## src/rtl/fib_pkg.sv

```systemverilog
// Shared types and constants for the Fibonacci sequencing controller.
package fib_pkg;

  localparam int unsigned FIB_W            = 32;
  localparam int unsigned FIB_MAX_SAFE_IDX = 47;

  typedef enum logic [1:0] {
    StIdle = 2'd0,
    StRun  = 2'd1,
    StDone = 2'd2
  } state_e;

endpackage

```

## src/rtl/fib_step.sv

```systemverilog
// Registered previous/present term pair with load/advance enables and overflow tracking.
module fib_step
  import fib_pkg::*;
#(
  parameter int unsigned WIDTH = FIB_W
) (
  input  logic             clk,
  input  logic             rst,
  input  logic             load,
  input  logic             advance,
  output logic [WIDTH-1:0] prev,
  output logic [WIDTH-1:0] pres,
  output logic             prev_ovf,
  output logic             pres_ovf
);

  localparam logic [WIDTH-1:0] One = WIDTH'(1);

  logic [WIDTH:0] sum;

  // Top bit of the widened sum is the carry out of the modulo add.
  assign sum = {1'b0, prev} + {1'b0, pres};

  always_ff @(posedge clk) begin
    if (rst || load) begin
      prev     <= '0;
      pres     <= One;
      prev_ovf <= 1'b0;
      pres_ovf <= 1'b0;
    end else if (advance) begin
      prev     <= pres;
      pres     <= sum[WIDTH-1:0];
      prev_ovf <= pres_ovf;
      pres_ovf <= prev_ovf | pres_ovf | sum[WIDTH];
    end
  end

endmodule

```

## src/rtl/fib_seq_ctrl.sv

```systemverilog
// Request/response controller sequencing the Fibonacci recurrence for n steps.
module fib_seq_ctrl
  import fib_pkg::*;
#(
  parameter int unsigned WIDTH = FIB_W,
  parameter int unsigned IDX_W = 6
) (
  input  logic             clk,
  input  logic             rst,
  input  logic             req_valid,
  output logic             req_ready,
  input  logic [IDX_W-1:0] req_n,
  input  logic             req_stream,
  input  logic             abort,
  output logic             rsp_valid,
  input  logic             rsp_ready,
  output logic [WIDTH-1:0] rsp_data,
  output logic             rsp_last,
  output logic             rsp_ovf,
  output logic             busy
);

  state_e           state_q, state_d;
  logic [IDX_W-1:0] n_q, cnt_q;
  logic             stream_q;
  logic             load, advance, is_last;
  logic [WIDTH-1:0] prev, pres;
  logic             prev_ovf, pres_ovf;

  fib_step #(
    .WIDTH(WIDTH)
  ) u_step (
    .clk     (clk),
    .rst     (rst),
    .load    (load),
    .advance (advance),
    .prev    (prev),
    .pres    (pres),
    .prev_ovf(prev_ovf),
    .pres_ovf(pres_ovf)
  );

  always_ff @(posedge clk) begin
    if (rst) begin
      state_q  <= StIdle;
      n_q      <= '0;
      cnt_q    <= '0;
      stream_q <= 1'b0;
    end else begin
      state_q <= state_d;
      if (load) begin
        n_q      <= req_n;
        stream_q <= req_stream;
        cnt_q    <= '0;
      end else if (advance) begin
        cnt_q <= cnt_q + IDX_W'(1);
      end
    end
  end

  assign is_last = (cnt_q == n_q);

  // Abort outranks both stepping and the response handshake.
  always_comb begin
    state_d = state_q;
    load    = 1'b0;
    advance = 1'b0;
    unique case (state_q)
      StIdle: begin
        if (req_valid && req_ready) begin
          load    = 1'b1;
          state_d = StRun;
        end
      end
      StRun: begin
        if (abort) begin
          state_d = StIdle;
        end else if (!stream_q) begin
          if (is_last) state_d = StDone;
          else         advance = 1'b1;
        end else if (rsp_ready) begin
          if (is_last) state_d = StIdle;
          else         advance = 1'b1;
        end
      end
      StDone: begin
        if (abort || rsp_ready) state_d = StIdle;
      end
      default: state_d = StIdle;
    endcase
  end

  assign req_ready = (state_q == StIdle) && !abort;
  assign busy      = (state_q != StIdle);
  assign rsp_valid = (state_q == StDone) || ((state_q == StRun) && stream_q);
  assign rsp_last  = (state_q == StDone) || ((state_q == StRun) && stream_q && is_last);
  assign rsp_data  = rsp_valid ? prev : '0;
  assign rsp_ovf   = rsp_valid & prev_ovf;

  logic unused_pres;
  assign unused_pres = ^pres;

endmodule

```

## config.mk

```make
export PLATFORM = ihp-sg13g2
export DESIGN_NAME = fib_seq_ctrl
export DESIGN_NICKNAME = d
export VERILOG_FILES = /design/src/rtl/fib_pkg.sv /design/src/rtl/fib_step.sv /design/src/rtl/fib_seq_ctrl.sv
export SDC_FILE = /design/constraint.sdc
export NUM_CORES = 1
export LEC_CHECK = 0
export BUFFER_PORTS_ARGS = -buffer_cell sg13g2_buf_2
export CORE_ASPECT_RATIO = 0.6
export CORE_MARGIN = 25
export CORE_UTILIZATION = 50
export DETAILED_ROUTE_END_ITERATION = 8
export PLACE_DENSITY = 0.78
export REMOVE_ABC_BUFFERS = 1
export SLEW_MARGIN = 20
export SYNTH_ARGS = -nofsm -noshare
export SYNTH_HDL_FRONTEND = slang
export SYNTH_SLANG_ARGS = --single-unit
```

## constraint.sdc

```tcl
create_clock -name clk -period 2.4 [get_ports clk]
set_input_delay 0 -clock clk [delete_from_list [all_inputs] [get_ports clk]]
set_output_delay 0 -clock clk [all_outputs]
set_load 0.005 [all_outputs]
```

==> reports/qor.csv <==
stage,metric,value,unit
power_and_ir_drop,power_density,288.7,nW/µm²
finish,fillers,1118,
placed_design,place_congestion,0.4748,
global_routing,metal3_usage,12.28,%
sta,hold_viol,0,
synthesis,yosysTopAreaCell,dfrbpq_1,
sta,max_freq,488.6,MHz
placed_design,dp_cells,856,
global_routing,grt_use_metal2,15.49,%
synthesis,avgSynthCellArea,13.69,µm²
placed_design,dp_hpwl,14370,µm
detailed_routing,drt_iter0_markers,309,
sta,finalWorstSetupSlack,0.3535,ns
outcome,failed_checks,max-fanout violations,
worst_setup_path,endpoint_kind,flop,
finish,stdcell_count,896,
finish,syn2layout_area_growth,15.73,%
global_routing,first_global_vias,5282,
synthesis,yosysWarnings,1,
detailed_routing,num_vias,5033,
synthesis,synth-compound-area-share,14.00,%
finish,drive_gt1_share,8.147,%
floorplan,tap_cells,0,
synthesis,ys_types,34,
floorplan,die_area,37900,µm²
sta,post-route-period-util,85.27,%
worst_setup_path,worst-setup-path-type,flop to flop,
clock_network,h-tree-depth,4,
global_routing,grt_pass1_wl,31170,µm
clock_network,cts_tree,done,
outcome,status,"complete, but fails checks",
worst_setup_path,r2r_start,u_step.prev[1],
floorplan,dieHeight,161.1,µm
flow_run,cap_violations,0,
global_routing,grt_usage,6.872,%
global_routing,overflow,0,
floorplan,boundaryPins,49,
worst_setup_path,worstSetupStartpoint,u_step.prev[1],
clock_network,ctsHoldBuffers,8,
finish,regArea,3968,µm²
synthesis,synthTopCellsByArea,"dfrbpq_1 (39%), nand2_1 (7.8%), nor2_1 (6.5%)",
sta,finalCriticalPeriod,2.047,ns
finish,diodes,0,
floorplan,start_util,50.93,%
detailed_routing,wl,18850,µm
hold_path,holdCritStartpoint,abort,
power_and_ir_drop,ir_drop,0.008582,V
synthesis,ys_top_cells_by_count,"nand2_1 (111), nor2_1 (92), dfrbpq_1 (81), a21oi_1 (72), and2_1 (45)",
clock_network,cts-root-buf,buf_8,
sta,rsz0062_at_grt,no,
sta,drv_fanout,1,
sta,tns,0,ns
global_routing,antenna_found_initial,0,
detailed_routing,antenna_left,0,
detailed_routing,drt_pass1_iterations,4,
worst_setup_path,crit_arrival,2.23,ns
finish,final_util,58.94,%
synthesis,synthFlopType,dfrbpq_1,
clock_network,cts_buffers,17,
synthesis,synth_xor_area_share,9.168,%
synthesis,yosysTopAreaCellShare,38.56,%
worst_setup_path,cp_max_fo,5,
clock_network,clk_latency,0.31,ns
synthesis,ys_seq_elements,81,
clock_network,cts_resized,0,
sta,worst_pin_slew,0.3065,ns
power_and_ir_drop,p_leak,569.9,nW
floorplan,die_x,235.2,µm
finish,multi_input_comb_area,5463,µm²
clock_network,cts_sinks,81,
synthesis,synth-simple-area-share,29.04,%
synthesis,ys_seq_area_share,38.56,%
floorplan,core,20210,µm²
synthesis,synth_mux_area_share,0.8816,%
synthesis,syn-cell-area,10290,µm²
hold_path,hp-class,primary input to flop,
placed_design,preCtsSetupSlack,0.3859,ns
sta,fin_hold_ws,0.03171,ns
worst_setup_path,startpoint_type,flop,
synthesis,syn_inst,752,
sta,maxSlewViolCount,0,
clock_network,clock_path_buffers,2,
placed_design,portBuffers,48,
detailed_routing,vias_per_cell,5.617,
sta,setup-violations-final,0,
clock_network,clk_pin_slew,0.03,ns
worst_setup_path,cp.required,2.58,ns
global_routing,grt_max_degree,17,
global_routing,grt-busiest-layer,Metal2,
finish,fin_nets,895,
sta,skew,0.01817,ns
floorplan,rows,29,
global_routing,use_metal4,0.01157,%
synthesis,synth_comb_area_leader,simple AND/OR/NAND/NOR gates,
detailed_routing,wire_per_inst,21.04,µm
detailed_routing,drc,0,
synthesis,synth.most_common_cell,nand2_1,
sta,maxSlewHeadroom,87.78,%
clock_network,postCtsSetupRepairBufs,0,
sequential cells by signal, indices dropped and copies added, names as in the netlist:
signal	count
u_step.pres	32
u_step.prev	32
cnt_q	6
n_q	6
state_q	2
stream_q	1
u_step.pres_ovf	1
u_step.prev_ovf	1
stage by stage:
stage	total power, W	cell area, µm²
final	0.003438	11910
after global routing	0.003533	11910
after CTS	0.003453	11910
after detailed placement	0.001947	10950
after global placement	0.001947	10950
after floorplan	0.001907	10180
cells in the final DEF, fill, tap and decap left out, drive strengths merged, types with 14 or more instances in the layout:
cell type,n
buf,111
dfrbpq,81
xor2,25
nand2,111
inv,44
xnor2,40
nand3,22
nor2,93
a21oi,75
o21ai,43
tiehi,81
and2,45
nor3,14
worst max-delay path: stages (launching register included):
cell	delay [ns]
dfrbpq_1	0.21
a22oi_1	0.18
o21ai_1	0.09
a221oi_1	0.28
nand3b_1	0.16
nand3_1	0.22
a21oi_2	0.15
a21oi_2	0.11
o21ai_1	0.13
a21oi_1	0.12
nor3_2	0.09
mux2_1	0.17
routing by layer:
layer	part of all wire (%)	vias up	wire, µm
Metal1	-	2720	-
Metal2	49	2225	9274
Metal3	48	86	9116
Metal4	2.4	2	448
Metal5	0.074	-	14
path summary, 6_finish.rpt:
path | end | slack, ns | depth (start not counted)
min reg2reg | u_step.prev_ovf | 0.29 | 2
min | state_q[1] | 0.03 | 4
max | u_step.pres[29] | 0.35 | 11
max reg2reg | u_step.pres[29] | 0.35 | 11
power by group:
group	switching, W	internal, W
clock	0.000481	0.00102
combinational	0.0000685	0.0000335
sequential	0.00000380	0.00183
total	0.000553	0.00288
kinds of logic (layout without fill, tap and decap cells):
family / after synthesis / after routing
simple gates: 355 / 355
compound gates: 146 / 146
buf+inv: 99 / 163
flops: 81 / 81
xor+xnor: 65 / 65
mux: 5 / 5
other cells: 1 / 81
final cells by class:
type / instances / area share (%)
tie: 81 / 4.936
clock buffer: 17 / 6.292
timing repair buffer: 102 / 7.572
clock inverter: 15 / 0.6856
inverter: 29 / 1.325
sequential: 81 / 33.32
multi-input combinational: 571 / 45.87
Note: power is estimated with default switching activity, not from simulation.
